--- src/rtl/bb_msg_reader.sv ---
// bb_msg_reader: Avalon-MM master that polls the image processor's message
// FIFO, drains complete three-word bounding-box messages (ID, top-left,
// bottom-right), validates the ID word and presents the decoded corners on a
// valid/ready output.
// Optional build macro: BB_MSG_FLUSH_EN -- on an ID mismatch, write the
// FIFO-clear command to the status register instead of resyncing by re-polling.
module bb_msg_reader #(
    parameter int unsigned POLL_INTERVAL = 1024,
    parameter logic [31:0] MSG_ID        = 32'h00524242
) (
    input  logic        clk,
    input  logic        reset_n,
    output logic [2:0]  m_address,
    output logic        m_read,
    output logic        m_write,
    output logic [31:0] m_writedata,
    input  logic [31:0] m_readdata,
    input  logic        m_waitrequest,
    output logic        bb_valid,
    input  logic        bb_ready,
    output logic [10:0] bb_x_min,
    output logic [10:0] bb_y_min,
    output logic [10:0] bb_x_max,
    output logic [10:0] bb_y_max,
    output logic [7:0]  err_count
);

    typedef enum logic [3:0] {
        IDLE, ST_REQ, ST_CAP, ID_REQ, ID_CAP, TL_REQ, TL_CAP, BR_REQ, BR_CAP, OUT
`ifdef BB_MSG_FLUSH_EN
        , FLUSH
`endif
    } state_t;

    localparam logic [15:0] TIMER_LOAD  = 16'(POLL_INTERVAL - 1);
    localparam logic [2:0]  ADDR_STATUS = 3'd0;
    localparam logic [2:0]  ADDR_MSG    = 3'd1;
`ifdef BB_MSG_FLUSH_EN
    localparam logic [31:0] FLUSH_CMD   = 32'h00000010;
`endif

    state_t      state;
    logic [15:0] timer;
    logic [10:0] tl_x;
    logic [10:0] tl_y;

    // Error counter sticks at its maximum instead of wrapping
    function automatic logic [7:0] sat_inc(input logic [7:0] v);
        return (v == 8'hFF) ? v : v + 8'd1;
    endfunction

    // Coordinate words carry x in [26:16] and y in [10:0]; other bits are ignored
    function automatic logic [10:0] hi_coord(input logic [31:0] w);
        return w[26:16];
    endfunction

    function automatic logic [10:0] lo_coord(input logic [31:0] w);
        return w[10:0];
    endfunction

    // Hold the top-left corner until the bottom-right word completes the message
    always_ff @(posedge clk) begin
        if (state == TL_CAP) begin
            tl_x <= hi_coord(m_readdata);
            tl_y <= lo_coord(m_readdata);
        end
    end

    // Poll/drain state machine; every bus and output signal is registered here
    always_ff @(posedge clk or negedge reset_n) begin
        if (!reset_n) begin
            state     <= IDLE;
            timer     <= TIMER_LOAD;
            m_read    <= 1'b0;
            m_address <= ADDR_STATUS;
            bb_valid  <= 1'b0;
            bb_x_min  <= '0;
            bb_y_min  <= '0;
            bb_x_max  <= '0;
            bb_y_max  <= '0;
            err_count <= '0;
`ifdef BB_MSG_FLUSH_EN
            m_write     <= 1'b0;
            m_writedata <= '0;
`endif
        end else begin
            case (state)
                IDLE: begin
                    if (timer == '0) begin
                        state     <= ST_REQ;
                        m_read    <= 1'b1;
                        m_address <= ADDR_STATUS;
                    end else begin
                        timer <= timer - 16'd1;
                    end
                end
                // Each *_REQ holds the read until accepted; *_CAP idles the bus
                // for one cycle so the slave sees a fresh rising read edge.
                ST_REQ: if (!m_waitrequest) begin state <= ST_CAP; m_read <= 1'b0; end
                ID_REQ: if (!m_waitrequest) begin state <= ID_CAP; m_read <= 1'b0; end
                TL_REQ: if (!m_waitrequest) begin state <= TL_CAP; m_read <= 1'b0; end
                BR_REQ: if (!m_waitrequest) begin state <= BR_CAP; m_read <= 1'b0; end
                ST_CAP: begin
                    if (m_readdata[15:8] >= 8'd3) begin
                        state     <= ID_REQ;
                        m_read    <= 1'b1;
                        m_address <= ADDR_MSG;
                    end else begin
                        state <= IDLE;
                        timer <= TIMER_LOAD;
                    end
                end
                ID_CAP: begin
                    if (m_readdata == MSG_ID) begin
                        state     <= TL_REQ;
                        m_read    <= 1'b1;
                        m_address <= ADDR_MSG;
                    end else begin
                        err_count <= sat_inc(err_count);
`ifdef BB_MSG_FLUSH_EN
                        state       <= FLUSH;
                        m_write     <= 1'b1;
                        m_address   <= ADDR_STATUS;
                        m_writedata <= FLUSH_CMD;
`else
                        // Re-poll at once; each attempt discards one stale word
                        state     <= ST_REQ;
                        m_read    <= 1'b1;
                        m_address <= ADDR_STATUS;
`endif
                    end
                end
                TL_CAP: begin
                    state     <= BR_REQ;
                    m_read    <= 1'b1;
                    m_address <= ADDR_MSG;
                end
                BR_CAP: begin
                    // Corners become visible only once the whole message is in
                    bb_x_min <= tl_x;
                    bb_y_min <= tl_y;
                    bb_x_max <= hi_coord(m_readdata);
                    bb_y_max <= lo_coord(m_readdata);
                    bb_valid <= 1'b1;
                    state    <= OUT;
                end
                OUT: begin
                    if (bb_ready) begin
                        bb_valid <= 1'b0;
                        state    <= IDLE;
                        timer    <= TIMER_LOAD;
                    end
                end
`ifdef BB_MSG_FLUSH_EN
                FLUSH: begin
                    if (!m_waitrequest) begin
                        m_write     <= 1'b0;
                        m_writedata <= '0;
                        state       <= IDLE;
                        timer       <= TIMER_LOAD;
                    end
                end
`endif
                default: begin
                    state  <= IDLE;
                    timer  <= TIMER_LOAD;
                    m_read <= 1'b0;
                end
            endcase
        end
    end

`ifndef BB_MSG_FLUSH_EN
    assign m_write     = 1'b0;
    assign m_writedata = '0;
`endif

endmodule

--- config.mk ---
export PLATFORM = ihp-sg13g2
export DESIGN_NAME = bb_msg_reader
export DESIGN_NICKNAME = d
export VERILOG_FILES = /design/src/rtl/bb_msg_reader.sv
export SDC_FILE = /design/constraint.sdc
export NUM_CORES = 1
export LEC_CHECK = 0
export BUFFER_PORTS_ARGS = -buffer_cell sg13g2_buf_4
export CORE_MARGIN = 20
export CORE_UTILIZATION = 40
export CTS_CLUSTER_DIAMETER = 150
export DETAILED_ROUTE_END_ITERATION = 6
export HOLD_SLACK_MARGIN = 0.15
export PLACE_DENSITY = 0.63
export SETUP_SLACK_MARGIN = 0.2
export SLEW_MARGIN = 20
export SYNTH_ARGS = -nofsm -noshare
export SYNTH_HDL_FRONTEND = slang
export SYNTH_SLANG_ARGS = --single-unit
--- constraint.sdc ---
create_clock -name clk -period 1.3 [get_ports clk]
set_input_delay 0.13 -clock clk [delete_from_list [all_inputs] [get_ports clk]]
set_output_delay 0.13 -clock clk [all_outputs]
set_load 0.02 [all_outputs]
[Yosys cells after proc, flatten, opt, wreduce, memory -nomap -nowiden]
Index checks and enable logic that the tools add are counted.
Cells by class
  add/sub/neg operators: 2
  magnitude comparators: 1
  equal/unequal tests: 21
  multiplexer cells: 23
  bitwise logic cells: 4
  reductions and logical operators: 14
Operator list (count)
  16-bit case mux with 4 select lines: 1
  16-bit two-way mux: 3
  4-bit case mux with 10 select lines: 1
  32-bit by 23-bit equality test with 1-bit output (second input constant): 1
  4-bit two-way mux: 6
  2-bit != test (second input constant): 10
  4-bit by 3-bit equality test with 1-bit output (second input constant): 4
  16-bit logical NOT: 1
  16-bit by 1-bit subtractor with 16-bit output (second input constant): 1
  3-bit case mux with 4 select lines: 1
  3-bit two-way mux: 3
  8-bit by 1-bit adder with 8-bit output (second input constant): 1
  4-bit by 2-bit equality test with 1-bit output (second input constant): 2
  4-bit equality test (second input constant): 2
  8-bit equality test (second input constant): 1
  8-bit by 2-bit >= comparator with 1-bit output (second input constant): 1
  4-bit AND reduction: 2
  7-bit OR reduction: 1
  3-bit AND reduction: 2
  6-bit AND reduction: 1
  1-bit two-way mux: 5
  1-bit case mux with 5 select lines: 1
  4-bit by 1-bit equality test with 1-bit output (second input constant): 1
  4-bit logical NOT: 1
  8 further kinds: 12
Word-level totals
  bits in registers: 99
  input bits: 36
  output and inout bits: 90
  word-level logic and storage cells: 77

[Depth between registers and ports, before layout]
Gate-level depths: netlist (run 1).
  depth after elaboration: 4
  gate-level depth with buffers: 7
  mapped depth without buffers: 5

[Worst setup path before layout (run 1)]
Ideal clock, no wire load.
  path kind: register -> register
  start: reg timer[1]
  end: reg m_address[0]
  setup time: 0.122 ns
  arrival time: 1.128 ns
  data required time: 1.178 ns
  setup slack: 0.050 ns
  stages on the path, launching flop included: 6
  buffers on the path: 0
  period minus slack after synthesis: 1.250 ns
  cell sequence: dfrbpq_1 nand4_1 or3_2 o21ai_1 and3_1 mux2_1
On the way
  longest elaborated chain between the ends: 3
RTL lines
  start: declaration: RTL line 43  | logic [15:0] timer;
  start signal: assignment: RTL line 94  | timer <= timer - 16'd1;
  16-bit logical NOT: RTL line 89  | if (timer == '0) begin
  2-bit != test (no source line)
  3-bit AND reduction (no source line)
  end signal: assignment: RTL line 92  | m_address <= ADDR_STATUS;
  end signal: assignment: RTL line 107  | m_address <= ADDR_MSG;
  end signal: assignment: RTL line 117  | m_address <= ADDR_MSG;
  end: declaration: RTL line 13  | output logic [2:0] m_address,
No other way between the ends.
A chain may end at the register's enable or synchronous reset.

[Worst setup path after layout (run 1)]
  start: reg timer[5]
  end: reg timer[9]
On the way
  longest elaborated chain between the ends: 3
  elaborated cells between the ends (all ways): 6
  those cells by class: 1 x add/sub; 1 x eq/ne; 2 x mux; 2 x reduce/logical
RTL lines (RTL line)
  16-bit by 1-bit subtractor with 16-bit output or 16-bit logical NOT (tied branches): 94, 89
  16-bit two-way mux or 2-bit != test (tied branches)
  16-bit case mux with 4 select lines or 4-bit AND reduction (tied branches)
Several ways; a longest one is shown, not always the timed one. The select of a mux whose other input is x is not followed.

==> results.toml, run 1 <==
[worst_setup_path]
cp_max_fo = 5
worstSetupEndpointType = "register"
crit_buf_inv = 2
crit_family = "simple AND/OR/NAND/NOR gates"
crit_path_frequent_cell = "buf_2"
worstPathRequired_ns = 1.47
regToRegSetupSlack_ns = 0.12
worstSetupStartpointType = "register"
slowest_delay_ns = 0.20
arrival_ns = 1.35
path_class = "register to register"
cp_slowest_cell = "dfrbpq_2"
crit_chain = "nand4_1 > buf_2 > nor3_2 > nand3_1 > buf_2 > nand2b_1 > o21ai_1"

[place]
gp_congestion = 0.541
hpwl_um = 12900
place_area_um2 = 10000
place_inst = 562
dp_worst_setup_slack_ns = 0.00703
portBuffers = 90

[synthesis]
yosys_warnings = 1
synthesis.area_um2 = 8240
syn_inst = 411
seq_area_frac_synth_pct = 57.6
synth_cell_types = 33
ys_ff_latch = 97
avgSynthCellArea_um2 = 20.1

[global_route]
track_usage_pct = 6.98
grt_max_degree = 17
grt_pass1_wl_um = 26700
grt_pass1_vias = 3895
grt_overflow = 0
grt_antenna_before_repair = 0

[cts]
clock_latency_ns = 0.30
path_clk_slew_ns = 0.03
cts_buffer_depth = 2
clock_sinks = 97
cts_tree = "done"
cts_inserted_buffers = 17
cts_root_buffer = "buf_8"
htree_levels = 4

[power_and_ir_drop]
power_frac_seq_pct = 50.7
p_clk_share_pct = 24.9
p_per_area_nw_per_um2 = 949
peakVddDrop_mv = 7.07
p_total_mw = 11.2
leakage_nw = 609
p_switching_mw = 2.56
power.internal_mw = 8.67
p_sw_share_pct = 22.8
combPwrFrac_pct = 24.4

[route]
routed_wl_um = 17600
dr.pass1.iters = 4
drt_iter0_drc = 142
via_per_inst = 5.56
ant_nets = 0
drcViolationCount = 0
wl_per_cell_um = 26.7
num_vias = 3678

[timing]
drv_fanout = 1
tightest_slew_ns = 0.244
maxSlewHeadroom_pct = 90.3
setup_viol = 0
period_needed_ns = 1.18
timing.hold.ws_ns = 0.192
rsz0062_at_grt = "true"
fin_skew_ns = 0.00745
hold_viol_final = 0
fin_crit_sh_pct = 90.6
fmax_mhz = 849
worst_slack_ns = 0.122
fin_setup_tns_ns = 0
finalMaxSlewViolations = 0

[floorplanning]
die_x_um = 184
num_rows = 37
start_util_pct = 41.2
core_um2 = 20000
taps = 0
die_y_um = 184
dieArea_um2 = 33700
num_io_pins = 126

[finish]
final_cell_area_um2 = 11800
final_cell_mix = "97 x buf_4, 83 x dfrbpq_1, 67 x mux2_1"
areaGrowthSynthToFinish_pct = 43.6
final_common_cell = "buf_4"
drive_gt1_share_pct = 28.2
diodes = 0
layout.nets = 685
fin_util_pct = 59.2
final_cells = 662

[flow_run]
drv_cap = 0

[status]
violations = "fanout limit"
outcome = "finished, violations left"

[hold_path]
hp-class = "input pin to register"
==> path summary, 6_finish.rpt <==
path / start / cells after the start / to
hold reg to reg: err_count[4] / 1 / err_count[4]
setup reg to reg: timer[5] / 7 / timer[9]
max in group asynchronous: reset_n / 4 / bb_y_min[6]
hold / removal: m_readdata[15] / 5 / state[2]
min in group asynchronous: reset_n / 2 / bb_x_max[5]
setup / recovery: timer[5] / 7 / timer[9]
==> cell type report <==
cell class,count,area [µm²]
clock buffer,17,749
clock inverter,15,81.6
fill,1019,8170
inverter,10,54.4
multi-input combinational,250,3120
sequential,97,4780
tie,57,414
timing repair buffer,216,2630
==> kinds of logic (layout without fill, tap and decap cells) <==
kind of cell,after synthesis,after routing,share of synthesized area [%]
compound gates,58,58,6.84
simple gates,118,118,13.8
xor+xnor,7,7,1.23
mux,67,67,14.7
buf+inv,62,258,5.61
flops,97,97,57.6
other cells,2,57,0.176
==> power groups by stage <==
stage	sequential, mW	clock [mW]	combinational (mW)
after floorplan	5.86	0	1.16
after global placement	5.70	0	2.35
after detailed placement	5.73	0	2.37
after CTS	5.69	2.84	2.57
after global routing	5.78	2.96	2.96
final	5.70	2.80	2.74
==> worst register-to-register path, stage by stage, from the launching register on <==
cell and delay, ns:
dfrbpq_2 0.20, nand4_1 0.15, buf_2 0.12, nor3_2 0.17
nand3_1 0.17, buf_2 0.12, nand2b_1 0.08, o21ai_1 0.04
==> state kept, by name, indices dropped and copies added, names as in the netlist <==
signal	flops
timer	16
bb_x_max	11
bb_x_min	11
bb_y_max	11
bb_y_min	11
tl_x	11
tl_y	11
err_count	8
state	4
bb_valid	1
m_address	1
m_read	1
==> Yosys cell counts <==
master	count	share of area (%)
a21o_1	6	0.92
a21oi_1	25	2.8
a221oi_1	2	0.35
a22oi_1	3	0.39
and2_1	12	1.3
and3_1	3	0.46
and4_2	1	0.20
buf_1	44	3.9
buf_2	5	0.55
buf_4	3	0.53
dfrbpq_1	97	58
inv_1	10	0.66
mux2_1	67	15
nand2_1	21	1.8
nand2b_1	6	0.66
nand3_1	12	1.3
nand4_1	11	1.5
nor2_1	16	1.4
nor2b_1	5	0.55
nor3_1	4	0.44
nor3_2	2	0.40
nor4_1	8	1.1
nor4_2	1	0.26
o21ai_1	22	2.4
or2_1	5	0.55
or2_2	2	0.26
or3_1	3	0.46
or3_2	1	0.18
or4_1	3	0.53
or4_2	2	0.40
tiehi	1	0.088
tielo	1	0.088
xor2_1	7	1.2
==> routing by layer <==
| metal | routed length (µm) | global-route usage, % | part of all wire, % | up-vias |
|---|---|---|---|---|
| Metal1 | - | - | - | 1936 |
| Metal2 | 9190 | 17.2 | 52 | 1667 |
| Metal3 | 8040 | 11.4 | 46 | 75 |
| Metal4 | 415 | 0 | 2.4 | 0 |
| Metal5 | 0 | 0 | 0 | - |
==> what timing repair did <==
item                                   4_1_cts  5_1_grt
pin swaps                                   16       21
gates resized for setup                     26       30
setup endpoints to repair                   80       73
setup buffers                               23       19
endpoints found under the hold margin       54        0
hold buffers                                26        0
Power figures use the tool's default switching activity.
==> inputs of run 2 (changes only) <==
==> constraint.sdc (replaced) <==
create_clock -name clk -period 1.3 [get_ports clk]
set_input_delay 0.13 -clock clk [delete_from_list [all_inputs] [get_ports clk]]
set_output_delay 0.13 -clock clk [all_outputs]
set_load 0.05 [all_outputs]
==> run 2 against run 1 <==
The run still ends with fanout limit unresolved. Register-to-register slack improved by 0.02 ns. Sequential share of layout area grew 0.42 points. First-iteration DRC count shrank 11%. Flip-flop and latch count did not move. Global-route usage hardly changed. Critical path depth is 2 lower. Final cell count shrank 2.7%. Total power increased by 3.9%. Wire length shrank 2.9%. Via count is 3.0% lower. Largest cell class unchanged. Non-clock buffer count shrank 18. Core utilization is 0.57 points lower.
==> results.toml, run 2 (synthesis results as in run 1) <==
[place]
place_area_um2 = 10000
gp_congestion = 0.533
place_inst = 557
hpwl_um = 12700
dp_worst_setup_slack_ns = 0.0128
portBuffers = 90

[global_route]
track_usage_pct = 7.02
grt_pass1_vias = 3907
grt_overflow = 0
grt_max_degree = 17
grt_antenna_before_repair = 0
grt_pass1_wl_um = 27000

[finish]
final_cell_area_um2 = 11700
layout.nets = 667
diodes = 0
largest_register_ffs = 16
areaGrowthSynthToFinish_pct = 42.2
final_cells = 644
drive_gt1_share_pct = 29.0
final_common_cell = "buf_4"
final_cell_mix = "98 x buf_4, 81 x dfrbpq_1, 67 x mux2_1"
fin_util_pct = 58.6
largest-register = "timer"
nFillCells = 1033

[timing]
setup_viol = 0
fin_skew_ns = 0.00923
rsz0062_at_grt = "true"
fin_crit_sh_pct = 88.8
drv_fanout = 1
fin_setup_tns_ns = 0
finalMaxSlewViolations = 0
period_needed_ns = 1.15
maxSlewHeadroom_pct = 90.3
fmax_mhz = 866
worst_slack_ns = 0.146
timing.hold.ws_ns = 0.187
hold_viol_final = 0
tightest_slew_ns = 0.244

[route]
wl_per_cell_um = 26.6
via_per_inst = 5.54
routed_wl_um = 17100
drcViolationCount = 0
wl_metal2_um = 9130
wl_metal4_um = 167
ant_nets = 0
drt_iter0_drc = 127
num_vias = 3569
dr.pass1.iters = 4
wl_metal3_um = 7830

[floorplanning]
dieArea_um2 = 33700
die_y_um = 184
die_x_um = 184
start_util_pct = 41.2
num_io_pins = 126
taps = 0
core_um2 = 20000
num_rows = 37

[cts]
htree_levels = 4
cts_inserted_buffers = 17
cts_buffer_depth = 2
cts_tree = "done"
path_clk_slew_ns = 0.03
cts_root_buffer = "buf_8"
clock_latency_ns = 0.30
clock_sinks = 97

[worst_setup_path]
cp_slowest_cell = "or3_2"
slowest_delay_ns = 0.24
worstSetupEndpointType = "register"
crit_chain = "nand4_1 > or3_2 > o21ai_1 > and3_1 > mux2_1"
cp_max_fo = 3
worstPathRequired_ns = 1.48
worstSetupStartpointType = "register"
crit_family = "simple AND/OR/NAND/NOR gates"
path_class = "register to register"
arrival_ns = 1.34
crit_buf_inv = 0
regToRegSetupSlack_ns = 0.15

[power_and_ir_drop]
p_per_area_nw_per_um2 = 996
power_frac_seq_pct = 48.8
p_clk_share_pct = 23.9
combPwrFrac_pct = 27.3
p_total_mw = 11.7
peakVddDrop_mv = 8.00
p_switching_mw = 3.07
power.internal_mw = 8.60
p_sw_share_pct = 26.3
leakage_nw = 615

[status]
violations = "fanout limit"
outcome = "finished, violations left"

[hold_path]
hp-class = "input pin to register"

[flow_run]
drv_cap = 0
==> run 2: cell count changes in the layout (fill, tap and decap cells not counted), moves of 2 or more <==
| cell | before | now |
|---|---|---|
| nor3_2 | 2 | 4 |
| dfrbpq_2 | 14 | 16 |
| nor3_1 | 4 | 2 |
| nand2_1 | 17 | 19 |
| nand2_2 | 4 | 2 |
| buf_2 | 25 | 20 |
| dfrbpq_1 | 83 | 81 |
| buf_1 | 63 | 49 |
==> run 2: final cells by class <==
cell class / count / area (µm²) / area share, %
clock buffers: 17 / 749 / 6.39
inverters: 10 / 56.2 / 0.480
multi-input cells: 250 / 3140 / 26.8
repair buffers: 198 / 2500 / 21.3
clock inverters: 15 / 81.6 / 0.697
flip-flops and latches: 97 / 4780 / 40.8
tie cells: 57 / 414 / 3.53
==> run 2: worst register-to-register path: cells and delay by family (launching register included) <==
kind / cells / stage delay [ns]
AOI/OAI and AO/OA: 1 / 0.13
and+or+nand+nor: 3 / 0.57
DFF: 1 / 0.18
muxes: 1 / 0.16
==> run 2: per-layer routing <==
metal / vias up / global-route usage, % / share of wire [%]
Metal2: 1623 / 17.4 / 53
Metal4: 2 / 0 / 0.97
Metal5: - / 0 / 0.023
Metal1: 1897 / - / -
Metal3: 47 / 11.4 / 46
==> run 2: path summary, 6_finish.rpt <==
check | start | endpoint | cells past startpoint
min reg2reg | err_count[1] | err_count[1] | 1
min | m_readdata[15] | state[2] | 5
max reg2reg | timer[2] | m_address[0] | 5
max in group asynchronous | reset_n | bb_y_min[9] | 4
min in group asynchronous | reset_n | bb_y_min[2] | 2
max | timer[2] | m_address[0] | 5
==> run 2: power by group through the flow <==
stage	Clock, mW	Sequential, mW	Combinational (mW)
4_1_cts	2.84	5.69	3.16
2_1_floorplan	0	6.35	1.23
3_5_place_dp	0	5.73	2.93
6_report	2.79	5.70	3.19
5_1_grt	2.96	5.77	3.43
3_3_place_gp	0	5.71	2.91
==> run 2: timing repair <==
action | CTS | global route
setup endpoints to repair | 52 | 63
resized for setup | 33 | 22
hold buffers | 26 | 0
setup buffers | 18 | 11
endpoints found under the hold margin | 51 | 0
pin swaps | 16 | 18
==> inputs of run 3 (changes only) <==
CELL_PAD_IN_SITES_DETAIL_PLACEMENT = 0   (was not set)
CELL_PAD_IN_SITES_GLOBAL_PLACEMENT = 1   (was not set)
CORE_UTILIZATION = 39   (was 40)
PLACE_DENSITY = 0.75   (was 0.63)
==> run 3 against run 2 <==
The run still ends with fanout limit unresolved. Clock skew is 0.0049 ns lower. Wire length is 0.23% lower. Worst hold slack better by 0.0072 ns. Final cell count is 0.47% higher. Non-clock buffer count is 3 higher. Die area is 2.0% higher. Critical path type is now input pin to register. Largest power group unchanged.
==> results.toml, run 3 (synthesis results as in run 1) <==
[status]
outcome = "finished, violations left"
violations = "fanout limit"

[global_route]
grt_pass1_wl_um = 25600
grt_pass1_vias = 3801
track_usage_pct = 6.62
grt_overflow = 0
grt_max_degree = 17
grt_antenna_before_repair = 0

[timing]
tightest_slew_ns = 0.244
fin_setup_tns_ns = 0
fin_skew_ns = 0.00432
drv_fanout = 1
maxSlewHeadroom_pct = 90.3
setup_viol = 0
hold_viol_final = 0
timing.hold.ws_ns = 0.194
finalMaxSlewViolations = 0
fin_crit_sh_pct = 92.0
fmax_mhz = 836
rsz0062_at_grt = "true"
period_needed_ns = 1.20

[worst_setup_path]
cp_max_fo = 8
worstPathRequired_ns = 1.47
worstSetupStartpointType = "input pin"
path_class = "input pin to register"
arrival_ns = 1.37
worstSetupEndpointType = "register"

[finish]
drive_gt1_share_pct = 26.4
diodes = 0
final_cell_area_um2 = 11700
largest_register_ffs = 16
areaGrowthSynthToFinish_pct = 41.5
final_cell_mix = "94 x buf_4, 84 x dfrbpq_1, 67 x mux2_1"
fin_util_pct = 57.6
layout.nets = 670
final_cells = 647
final_common_cell = "buf_4"
largest-register = "timer"
nFillCells = 1046

[cts]
cts_tree = "done"
cts_buffer_depth = 2
htree_levels = 4
cts_inserted_buffers = 17
cts_root_buffer = "buf_8"
clock_latency_ns = 0.30
path_clk_slew_ns = 0.03
clock_sinks = 97

[power_and_ir_drop]
combPwrFrac_pct = 27.3
power.internal_mw = 8.59
power_frac_seq_pct = 48.7
p_clk_share_pct = 24.0
p_sw_share_pct = 26.4
peakVddDrop_mv = 8.51
p_per_area_nw_per_um2 = 999
leakage_nw = 636
p_switching_mw = 3.07

[route]
dr.pass1.iters = 4
via_per_inst = 5.49
drt_iter0_drc = 154
routed_wl_um = 17100
drcViolationCount = 0
wl_per_cell_um = 26.4
num_vias = 3555
ant_nets = 0

[floorplanning]
start_util_pct = 40.7
die_x_um = 185
taps = 0
core_um2 = 20300
num_rows = 37
num_io_pins = 126
dieArea_um2 = 34400
die_y_um = 185

[place]
hpwl_um = 12800
gp_congestion = 0.494
place_area_um2 = 10000
place_inst = 563
portBuffers = 90

[flow_run]
drv_cap = 0

[hold_path]
hp-class = "input pin to register"
run 3: what timing repair did:
item / 4_1_cts / 5_1_grt
hold endpoints to repair: 53 / 2
endpoints found under the setup margin: 61 / 68
resized for setup: 18 / 30
setup buffers: 14 / 13
pin swaps: 11 / 17
hold buffers: 25 / 1
run 3: worst paths after layout:
check / startpoint / to / slack, ns / depth (start not counted)
setup / recovery: m_readdata[24] / err_count[1] / 0.10 / 9
hold / removal: m_readdata[15] / state[2] / 0.19 / 5
setup reg to reg: timer[2] / timer[2] / 0.13 / 8
hold reg to reg: timer[7] / timer[7] / 0.29 / 2
max in group asynchronous: reset_n / bb_y_max[7] / 0.42 / 4
min in group asynchronous: reset_n / timer[8] / 0.42 / 2
run 3: power by group through the flow:
stage                     Sequential, mW  Combinational, mW  Clock (mW)
final                               5.68               3.18        2.80
after global routing                5.77               3.42        2.95
after CTS                           5.67               3.12        2.84
after detailed placement            5.72               2.96           0
after global placement              5.70               2.95           0
after floorplan                     6.35               1.23           0
run 3: area by class of cell:
class	count	area, µm²	area share [%]
Clock buffer	17	749	6.42
Clock inverter	15	81.6	0.700
Inverter	10	56.2	0.482
Multi-Input combinational cell	250	3120	26.7
Sequential cell	97	4780	40.9
Tie cell	57	414	3.55
Timing Repair Buffer	201	2480	21.2
run 3: critical path, stage by stage:
cell,delay [ns]
buf_4,0.06
dlygate4sd3_1,0.40
inv_2,0.05
nand4_1,0.15
nor4_2,0.17
buf_2,0.13
buf_8,0.09
a21oi_1,0.07
xor2_1,0.11
run 3: through the flow:
step | power, mW | setup slack, ns
6_report | 11.7 | 0.104
5_1_grt | 12.1 | 0.0333
4_1_cts | 11.6 | 0.127
3_5_place_dp | 8.68 | 0.0234
3_3_place_gp | 8.64 | 0.0377
2_1_floorplan | 7.57 | 0.104
run 3: per-layer routing:
metal / wire length (µm) / GRT usage [%]
Metal2: 9070 / 16.2
Metal3: 7770 / 10.8
Metal4: 260 / 0
Metal5: 0 / 0
